<file path="src/rtl/regfile_pred_pkg.sv">
// ---------------------------------------------------------------------------
// regfile_pred_pkg
// Shared constants for the predicated register file: data width, register
// count, address width and the hard-wired zero register index, plus a small
// helper that decides whether a write port hits a given read address.
//
// Optional feature macro used by the design: REGFILE_BYPASS_EN
// ---------------------------------------------------------------------------
package regfile_pred_pkg;

   localparam int XLEN  = 32;
   localparam int AW    = 4;
   localparam int NREGS = 16;

   localparam logic [AW-1:0] R0_IDX = '0;

   // True when an active write targets addr and that target is a real
   // (writable) register; r0 never takes part in forwarding or clearing.
   function automatic logic wr_hits(input logic          en,
                                    input logic [AW-1:0] wr_addr,
                                    input logic [AW-1:0] addr);
      return en && (wr_addr == addr) && (wr_addr != R0_IDX);
   endfunction

endpackage

</file>
<file path="src/rtl/regfile_pred_if.sv">
// ---------------------------------------------------------------------------
// regfile_pred_if
// Bundles the decode/writeback side of the register file.
//   master : decode + writeback stage (drives addresses, claims, writes)
//   slave  : register file (returns values, busy and claim acceptance)
// Signals:
//   pred_addr / pred_value / pred_busy   predicate register read
//   rs_addr / rs_value, rt_addr / rt_value operand reads
//   claim_valid / claim_addr / claim_ready destination reservation
//   wr_en / wr_addr / wr_data             writeback port
// ---------------------------------------------------------------------------
interface regfile_pred_if
   import regfile_pred_pkg::*;
#(
   parameter int XLEN = regfile_pred_pkg::XLEN
);

   logic [AW-1:0]   pred_addr;
   logic [XLEN-1:0] pred_value;
   logic            pred_busy;

   logic [AW-1:0]   rs_addr;
   logic [XLEN-1:0] rs_value;
   logic [AW-1:0]   rt_addr;
   logic [XLEN-1:0] rt_value;

   logic            claim_valid;
   logic [AW-1:0]   claim_addr;
   logic            claim_ready;

   logic            wr_en;
   logic [AW-1:0]   wr_addr;
   logic [XLEN-1:0] wr_data;

   modport master (
      output pred_addr, rs_addr, rt_addr,
      output claim_valid, claim_addr,
      output wr_en, wr_addr, wr_data,
      input  pred_value, pred_busy, rs_value, rt_value, claim_ready
   );

   modport slave (
      input  pred_addr, rs_addr, rt_addr,
      input  claim_valid, claim_addr,
      input  wr_en, wr_addr, wr_data,
      output pred_value, pred_busy, rs_value, rt_value, claim_ready
   );

endinterface

</file>
<file path="src/rtl/regfile_pred_scoreboard.sv">
// ---------------------------------------------------------------------------
// reg_scoreboard
// One busy bit per register. A set marks a register as having an
// outstanding write claim, a clear retires it. When both target the same
// register in one cycle the set wins, so the newer claim is not lost.
// r0 is never busy.
// Ports:
//   clk, rst_n         clock, asynchronous active-low reset
//   set_en_i/addr_i    accepted claim
//   clr_en_i/addr_i    retiring write
//   busy_o             current busy vector (bit per register)
// ---------------------------------------------------------------------------
module reg_scoreboard
   import regfile_pred_pkg::*;
#(
   parameter int NREGS = regfile_pred_pkg::NREGS
) (
   input  logic             clk,
   input  logic             rst_n,
   input  logic             set_en_i,
   input  logic [AW-1:0]    set_addr_i,
   input  logic             clr_en_i,
   input  logic [AW-1:0]    clr_addr_i,
   output logic [NREGS-1:0] busy_o
);

   logic [NREGS-1:0] busy_q;
   logic [NREGS-1:0] busy_d;

   generate
      for (genvar gi = 0; gi < NREGS; gi++) begin : g_busy
         if (gi == 0) begin : g_r0
            assign busy_d[gi] = 1'b0;
         end else begin : g_rn
            logic set_hit;
            logic clr_hit;
            assign set_hit    = set_en_i && (set_addr_i == AW'(gi));
            assign clr_hit    = clr_en_i && (clr_addr_i == AW'(gi));
            // Claim has priority over a same-cycle clear.
            assign busy_d[gi] = set_hit | (busy_q[gi] & ~clr_hit);
         end
      end
   endgenerate

   always_ff @(posedge clk or negedge rst_n) begin
      if (!rst_n) begin
         busy_q <= '0;
      end else begin
         busy_q <= busy_d;
      end
   end

   assign busy_o = busy_q;

endmodule

</file>
<file path="src/rtl/regfile_pred.sv">
// ---------------------------------------------------------------------------
// regfile_pred
// 16 x XLEN register file with a predicate read port, two operand read
// ports, one writeback port and a per-register busy scoreboard used by
// decode to reserve destinations (WAW stall when already reserved).
// r0 reads as zero, ignores writes and is never busy.
//
// Optional feature (macro REGFILE_BYPASS_EN): write data is forwarded to
// the read ports, and the predicate busy flag drops, in the cycle of the
// write itself. Without it, reads see the new value one cycle later.
//
// Ports:
//   clk    rising-edge clock
//   rst_n  asynchronous active-low reset
//   bus    regfile_pred_if.slave (read, claim and writeback signals)
// ---------------------------------------------------------------------------
module regfile_pred
   import regfile_pred_pkg::*;
#(
   parameter int XLEN  = regfile_pred_pkg::XLEN,
   parameter int NREGS = regfile_pred_pkg::NREGS
) (
   input  logic           clk,
   input  logic           rst_n,
   regfile_pred_if.slave  bus
);

   logic [XLEN-1:0]  regs_q [NREGS];
   logic [NREGS-1:0] busy;

   logic wr_act;
   logic claim_ready;
   logic claim_fire;

   // An in-flight write is discarded while reset is asserted, so it must
   // not be forwarded or used to release a claim either.
   assign wr_act = rst_n && bus.wr_en;

   // -----------------------------------------------------------------------
   // Storage. r0 is reset and never written, so it stays zero.
   // -----------------------------------------------------------------------
   always_ff @(posedge clk or negedge rst_n) begin
      if (!rst_n) begin
         for (int i = 0; i < NREGS; i++) begin
            regs_q[i] <= '0;
         end
      end else if (bus.wr_en && (bus.wr_addr != R0_IDX)) begin
         regs_q[bus.wr_addr] <= bus.wr_data;
      end
   end

   // -----------------------------------------------------------------------
   // Busy tracking
   // -----------------------------------------------------------------------
   // A reserved destination may be re-claimed in the same cycle its
   // pending write retires; the scoreboard then keeps the bit set.
   assign claim_ready = (bus.claim_addr == R0_IDX)
                     || !busy[bus.claim_addr]
                     || wr_hits(wr_act, bus.wr_addr, bus.claim_addr);

   assign claim_fire = bus.claim_valid && claim_ready;

   reg_scoreboard #(
      .NREGS (NREGS)
   ) u_scoreboard (
      .clk        (clk),
      .rst_n      (rst_n),
      .set_en_i   (claim_fire),
      .set_addr_i (bus.claim_addr),
      .clr_en_i   (wr_act && (bus.wr_addr != R0_IDX)),
      .clr_addr_i (bus.wr_addr),
      .busy_o     (busy)
   );

   assign bus.claim_ready = claim_ready;

   // -----------------------------------------------------------------------
   // Read ports
   // -----------------------------------------------------------------------
   always_comb begin
      bus.pred_value = regs_q[bus.pred_addr];
      bus.rs_value   = regs_q[bus.rs_addr];
      bus.rt_value   = regs_q[bus.rt_addr];
      bus.pred_busy  = busy[bus.pred_addr];
`ifdef REGFILE_BYPASS_EN
      if (wr_hits(wr_act, bus.wr_addr, bus.pred_addr)) begin
         bus.pred_value = bus.wr_data;
         bus.pred_busy  = 1'b0;
      end
      if (wr_hits(wr_act, bus.wr_addr, bus.rs_addr)) begin
         bus.rs_value = bus.wr_data;
      end
      if (wr_hits(wr_act, bus.wr_addr, bus.rt_addr)) begin
         bus.rt_value = bus.wr_data;
      end
`endif
   end

endmodule

</file>
<file path="src/flat_wrapper.sv">
// flat-port wrapper written by rule: the top's interface ports become plain ports
module regfile_pred_flat import regfile_pred_pkg::*;
#(
   parameter int XLEN  = regfile_pred_pkg::XLEN,
   parameter int NREGS = regfile_pred_pkg::NREGS
)
  (clk, rst_n, bus_pred_addr, bus_rs_addr, bus_rt_addr, bus_claim_valid, bus_claim_addr, bus_wr_en, bus_wr_addr, bus_wr_data, bus_pred_value, bus_pred_busy, bus_rs_value, bus_rt_value, bus_claim_ready);
  regfile_pred_if #(.XLEN(XLEN)) bus_i ();
  input  logic clk;
  input  logic rst_n;
  input wire logic [$bits(bus_i.pred_addr)-1:0] bus_pred_addr;
  input wire logic [$bits(bus_i.rs_addr)-1:0] bus_rs_addr;
  input wire logic [$bits(bus_i.rt_addr)-1:0] bus_rt_addr;
  input wire logic [$bits(bus_i.claim_valid)-1:0] bus_claim_valid;
  input wire logic [$bits(bus_i.claim_addr)-1:0] bus_claim_addr;
  input wire logic [$bits(bus_i.wr_en)-1:0] bus_wr_en;
  input wire logic [$bits(bus_i.wr_addr)-1:0] bus_wr_addr;
  input wire logic [$bits(bus_i.wr_data)-1:0] bus_wr_data;
  output wire logic [$bits(bus_i.pred_value)-1:0] bus_pred_value;
  output wire logic [$bits(bus_i.pred_busy)-1:0] bus_pred_busy;
  output wire logic [$bits(bus_i.rs_value)-1:0] bus_rs_value;
  output wire logic [$bits(bus_i.rt_value)-1:0] bus_rt_value;
  output wire logic [$bits(bus_i.claim_ready)-1:0] bus_claim_ready;
  assign bus_i.pred_addr = bus_pred_addr;
  assign bus_i.rs_addr = bus_rs_addr;
  assign bus_i.rt_addr = bus_rt_addr;
  assign bus_i.claim_valid = bus_claim_valid;
  assign bus_i.claim_addr = bus_claim_addr;
  assign bus_i.wr_en = bus_wr_en;
  assign bus_i.wr_addr = bus_wr_addr;
  assign bus_i.wr_data = bus_wr_data;
  assign bus_pred_value = bus_i.pred_value;
  assign bus_pred_busy = bus_i.pred_busy;
  assign bus_rs_value = bus_i.rs_value;
  assign bus_rt_value = bus_i.rt_value;
  assign bus_claim_ready = bus_i.claim_ready;
  regfile_pred #(.XLEN(XLEN), .NREGS(NREGS)) u_core (.clk(clk), .rst_n(rst_n), .bus(bus_i));
endmodule
</file>
<file path="config.mk">
export PLATFORM = ihp-sg13g2
export DESIGN_NAME = regfile_pred_flat
export DESIGN_NICKNAME = d
export VERILOG_FILES = /design/src/rtl/regfile_pred_pkg.sv /design/src/rtl/regfile_pred_if.sv /design/src/rtl/regfile_pred_scoreboard.sv /design/src/rtl/regfile_pred.sv /design/src/flat_wrapper.sv
export SDC_FILE = /design/constraint.sdc
export NUM_CORES = 1
export LEC_CHECK = 0
export ABC_CLOCK_PERIOD_IN_PS = 1700
export BUFFER_PORTS_ARGS = -buffer_cell sg13g2_buf_2
export CORE_UTILIZATION = 63
export CTS_BUF_LIST = sg13g2_buf_4
export CTS_CLUSTER_SIZE = 6
export DETAILED_ROUTE_END_ITERATION = 10
export PLACE_DENSITY = 0.84
export SKIP_LAST_GASP = 1
export SLEW_MARGIN = 20
export SYNTH_ARGS = -nofsm -noshare
export SYNTH_HDL_FRONTEND = slang
export SYNTH_HIERARCHICAL = 1
export SYNTH_SLANG_ARGS = --single-unit
</file>
<file path="constraint.sdc">
create_clock -name clk -period 1.7 [get_ports clk]
set_input_delay 0.34 -clock clk [delete_from_list [all_inputs] [get_ports clk]]
set_output_delay 0.34 -clock clk [all_outputs]
set_load 0.01 [all_outputs]
</file>
# After elaboration in Yosys (flattened, before gate mapping)
# Cells that the tools add are included.
# word_totals
ff_bits	527
elab_cells	162
output_inout_bits	98
inputBits	56
# classes
n_eq_ne	31
muxes	16
n_lt_le_gt_ge	7
n_bitwise	49
n_reduce_logical	42
# ops
op	n
$bwmux W512	1
$bmux W32 S4	3
$mux W32	7
$demux W32 S4	1
$eq A4 B4 Y1 const B	16
$logic_and A1 B1 Y1	37
$eq A4 B3 Y1 const B	8
$ge A5 B5 Y1 const B	4
$not A4 Y5	4
$eq A4 B2 Y1 const B	4
$and A1 B1 Y1	15
$not A1 Y1	15
$or A1 B1 Y1	15
$lt A4 B5 Y1 const B	2
$bmux W1 S4	2
$eq A4 B1 Y1 const B	2
$lt A5 B1 Y1 const B	1
$eq A4 B4 Y1	1
$logic_not A4 Y1	1
$reduce_bool A4 Y1	1
$logic_or A1 B1 Y1	2
$mux W1	2
$logic_not A1 Y1	1

# Depth between registers and ports, before layout
# depth
ltp_word	8
ltp_mapped	9

# By module
# The synthesis kept the hierarchy.
# modules_own_cells
mod	cells_per_inst	area_per_inst_um2	n_inst
regfile_pred	2040	55795.6	1
reg_scoreboard	69	1244.7	1

# Worst setup path after synthesis
# No wires, ideal clock.
# synth_timing
kind	input to register
from	input bus_wr_addr[1]
to	register u_core.u_scoreboard.busy_q[6], in the netlist u_core/u_scoreboard/busy_o[6]
setup_slack_ns	0.257
path_stages	9
t_required_ns	1.571
t_arrival_ns	1.314
n_path_buf	1
cell_sequence	buf_8 > xor2_1 > nor4_1 > a21oi_2 > nand4_1 > and2_1 > nor2b_1 > nand2_1 > o21ai_1
# synth_via
elab_chain_cells	7
# synth_rtl
element	line	rtl
from (decl)	flat_wrapper.sv:17	input wire logic [$bits(bus_i.wr_addr)-1:0] bus_wr_addr;
$eq A4 B4 Y1	regfile_pred_pkg.sv:22	return en && (wr_addr == addr) && (wr_addr != R0_IDX);
$logic_and A1 B1 Y1	regfile_pred_pkg.sv:22	
$logic_and A1 B1 Y1 (*)	regfile_pred_pkg.sv:22	
$logic_or A1 B1 Y1 (*)	regfile_pred.sv:59	|| wr_hits(wr_act, bus.wr_addr, bus.claim_addr);
net bus_claim_ready	flat_wrapper.sv:23	output wire logic [$bits(bus_i.claim_ready)-1:0] bus_claim_ready;
$logic_and A1 B1 Y1 (*)	regfile_pred.sv:61	assign claim_fire = bus.claim_valid && claim_ready;
net u_core.claim_fire	regfile_pred.sv:33	logic claim_fire;
$logic_and A1 B1 Y1 (*)	regfile_pred_scoreboard.sv:37	assign set_hit = set_en_i && (set_addr_i == AW'(gi));
$or A1 B1 Y1 (*)	regfile_pred_scoreboard.sv:40	assign busy_d[gi] = set_hit | (busy_q[gi] & ~clr_hit);
net u_core.u_scoreboard.busy_d[6]	regfile_pred_scoreboard.sv:28	logic [NREGS-1:0] busy_d;
to (signal assigned)	regfile_pred_scoreboard.sv:49	busy_q <= busy_d;
to (decl)	regfile_pred_scoreboard.sv:27	logic [NREGS-1:0] busy_q;
# Mark *: on every way through the listed nets, which the timed path passes. The rest lies on a longest branch.
# A chain may end at the register's enable or synchronous reset.

# Final worst setup path
# layout_timing
from	register u_core/regs_q[399] (netlist name)
to	output bus_rt_value[15]
# layout_via
elab_chain_cells	3
# layout_rtl
element	line	rtl
from (decl)	regfile_pred.sv:28	logic [XLEN-1:0] regs_q [NREGS];
from (signal, indexed assignment)	regfile_pred.sv:48	regs_q[bus.wr_addr] <= bus.wr_data;
$bmux W32 S4	regfile_pred.sv:83	bus.rt_value = regs_q[bus.rt_addr];
$mux W32 (not written as such) (2 in series)	regfile_pred.sv:83	
to (decl)	flat_wrapper.sv:22	output wire logic [$bits(bus_i.rt_value)-1:0] bus_rt_value;
# No other way between the ends. The select of a mux whose other input is x is not followed.

==> flow_summary.ini <==
[outcome]
status = complete, but fails checks
violations = fanout limit, setup timing

[sta]
fmax_ghz = 0.510
drv_fanout = 1
setup_viol = 40
worstMarginPinSlew_ns = 0.343
layout_setup_ws_ns = -0.259
slew_headroom = 0.863
final-hold-violation-count = 0
period_minus_slack_ns = 1.96
rsz0062_at_grt = yes
tns_ns = -3.09
period_share = 1.15
slew_viol_final = 0
fin_worst_skew_ns = 0.00147

[power_and_ir_drop]
ir_worst_vdd_uv = 5530
switching_share = 0.233
switching_power_mw = 8.29
p_per_area_nw_per_um2 = 536
p_leak_nw = 2150
pwr-share-clk = 0.157
power.internal_mw = 27.3
combPwrFrac = 0.243
p_total_mw = 35.6
p_seq_frac = 0.600

[clock_network]
clk_pin_slew_ns = 0.05
clock_sinks = 495
clock_latency_ns = 0.53
cts_tree = done
htreeDepth = 4
numCtsBuffers = 107
cts_buffer_depth = 3
root_buffer = buf_4

[routing]
viasPerCell = 8.43
vias = 24300
wirelength_um = 143000
wl_per_cell_um = 49.8
ant_nets = 0
drc_errors = 0
drtPass1Iterations = 5
drtIter0Drc = 2323

[synthesis]
synthCells = 2109
syn_nets = 2165
synth_warnings = 5
synth_flop_cell = dfrbpq_1
ys_seq_area_frac = 0.425
synth_cell_types = 37
synth_seq_cells = 495
synth.avg_cell_area_sq_um = 27.0
syn_area_sq_um = 57000

[global_route]
grt_util_all_layers = 0.151
grt_pass1_wl_um = 196000
antenna_found_initial = 1
grt_pass1_vias = 23300
grt_max_degree = 17
gr-total-overflow = 0

[place]
place.gp.congestion = 0.518
hpwl_um = 95800
place_inst = 2514
post_dp_cell_area_sq_um = 60900
io_buffers = 153

[setup_path]
cp_max_fo = 4
r2r_start = u_core/u_scoreboard/busy_o[3]$_DFF_PN0_
ff2ff_path_depth = 8
critPathKind = flop to primary output
startpoint = u_core/regs_q[399]$_DFFE_PN0P_
crit_path_end_kind = primary output
startpoint_type = flop
crit_arrival_ns = 1.62
crit_slowest_cell = a221oi_1
ff2ff_setup_slack_ns = 0.32
worstPathRequired_ns = 1.36
crit_chain = mux4_1, nor2b_1, a21oi_1, a221oi_1, buf_2, buf_8
critPathMaxStageDelay_ns = 0.30
r2r-end = u_core/u_scoreboard/busy_o[10]$_DFF_PN0_

[hold_path]
hold_path.class = input pin to flop
holdPathEnd = u_core/regs_q[208]$_DFFE_PN0P_
hold_start = bus_wr_data[16]
hold_depth = 2

[final_layout]
fin_util = 0.739
final_design_area_no_fill_sq_um = 66400
antenna_cells = 0
fillCellCount = 3074
final_nets = 2898
area_delta_synth_final_pct = 16.3
finalNonFillerCells = 2882
drive_gt1_frac = 0.321

[floorplanning]
die_area_sq_um = 113000
row_count = 79
initial_core_util = 0.636
io_pins = 154
die_w_um = 336
die_h_um = 336
core_sq_um = 89700
tap_cells = 0

[run]
cap_violations = 0
## what timing repair did
item	4_1_cts	5_1_grt
pin swaps	25	69
setup buffers	100	100
setup endpoints to repair	97	98
resized for setup	214	203
hold buffers	3	24
endpoints found under the hold margin	8	132
gates cloned	0	0
## layer usage
layer / GRT usage / vias up / wire, um
Metal2: 0.371 / 12200 / 69200
Metal1: - / 10500 / -
Metal5: 0.0000915 / - / 365
Metal3: 0.238 / 1613 / 60800
Metal4: 0.00904 / 43 / 13000
## worst max-delay path, delay by kind of cell, from the launching register on
family	cells	cell delay [ns]
flip-flops	1	0.22
AND/OR/NAND/NOR	1	0.09
multiplexers	1	0.17
AO/OA/AOI/OAI	2	0.34
buffers and inverters	2	0.26
## per-stage QoR
stage          setup WS (ns)  hold WS, ns
5_1_grt               -0.338      0.00423
4_1_cts               -0.218     0.000635
2_1_floorplan          0.257        0.278
3_3_place_gp          -0.164        0.305
3_5_place_dp          -0.437        0.303
6_report              -0.259       0.0776
## power by group through the flow
| stage | logic, mW | registers (mW) | clock network (mW) |
|---|---|---|---|
| floorplan | 5.27 | 20.4 | 0 |
| global placement | 6.93 | 21.0 | 0 |
| detailed placement | 7.13 | 21.2 | 0 |
| CTS | 7.73 | 21.0 | 5.36 |
| global route | 9.08 | 21.5 | 5.95 |
| finish | 8.65 | 21.3 | 5.58 |
## layout by cell type, fill, tap and decap left out, drive strengths merged
master and count:
a21oi 50, nand3b 3, dfrbpq 495, or2 5, nand4 4, tielo 1
dlygate4sd3 27, nor4 4, xor2 4, or3 2, a22oi 71, mux2 582
nor2b 31, nor2 37, inv 112, nand3 4, and2 1, a221oi 25
nand2 33, buf 978, o21ai 29, nand2b 13, mux4 365, nor3 4
a21o 2
## cells in the mapped netlist (2+ instances only)
master    count  area, sq um
buf_1        84          610
a21o_1        2         25.4
buf_2        32          290
xor2_1        4         58.1
nor4_1        3         32.7
dfrbpq_1    495        24200
nand4_1       4         43.5
inv_1        76          414
nand3b_1      3         38.1
mux2_2        2         39.9
nor3_2        3         49.0
mux2_1      580        10500
a22oi_1      71          770
o21ai_1      29          263
nand2b_2      5         72.6
nand2_1      31          225
buf_4        30          435
nand2_2       2         21.8
or2_1         4         36.3
a221oi_1     25          363
nor2b_1      30          272
a21oi_1      49          445
buf_8       101         2380
nor2_2        9         98.0
nor2_1       28          203
nand2b_1      8         72.6
or3_1         2         25.4
nand3_1       4         36.3
mux4_1      365        13900
buf_16       21          953
## registers in the layout (all words and copies together), names as in the netlist
name / cells
u_core/u_scoreboard/busy_o: 15
u_core/regs_q: 480
## how the worst max path moves through the flow
stage / endpoint / slack, ns / cells past startpoint
after floorplan: u_core/u_scoreboard/busy_o[6]$_DFF_PN0_ / 0.26 / 9
after global placement: bus_rt_value[27] / -0.16 / 8
after detailed placement: bus_rs_value[3] / -0.44 / 8
after CTS: bus_rt_value[27] / -0.22 / 6
after global routing: bus_rt_value[15] / -0.34 / 6
final: bus_rt_value[15] / -0.26 / 6
## cells by family (layout without fill, tap and decap cells)
group | after synthesis | in the layout | synth area share
other cells | 1 | 1 | 0.000127
flops | 495 | 495 | 0.425
buf+inv | 344 | 1117 | 0.0891
compound gates | 177 | 177 | 0.0330
mux | 947 | 947 | 0.429
simple gates | 141 | 141 | 0.0226
xor+xnor | 4 | 4 | 0.00102
## layout make-up
class                   instances  area [sq um]  area share
multi-input cells            1269         27900       0.420
repair buffers                892         11500       0.174
clock inverters                36           214     0.00323
clock buffers                 113          1640      0.0247
inverters                      76           417     0.00629
flip-flops and latches        495         24600       0.371
tie cells                       1          7.26    0.000109
(Power assumes the default switching activity.)
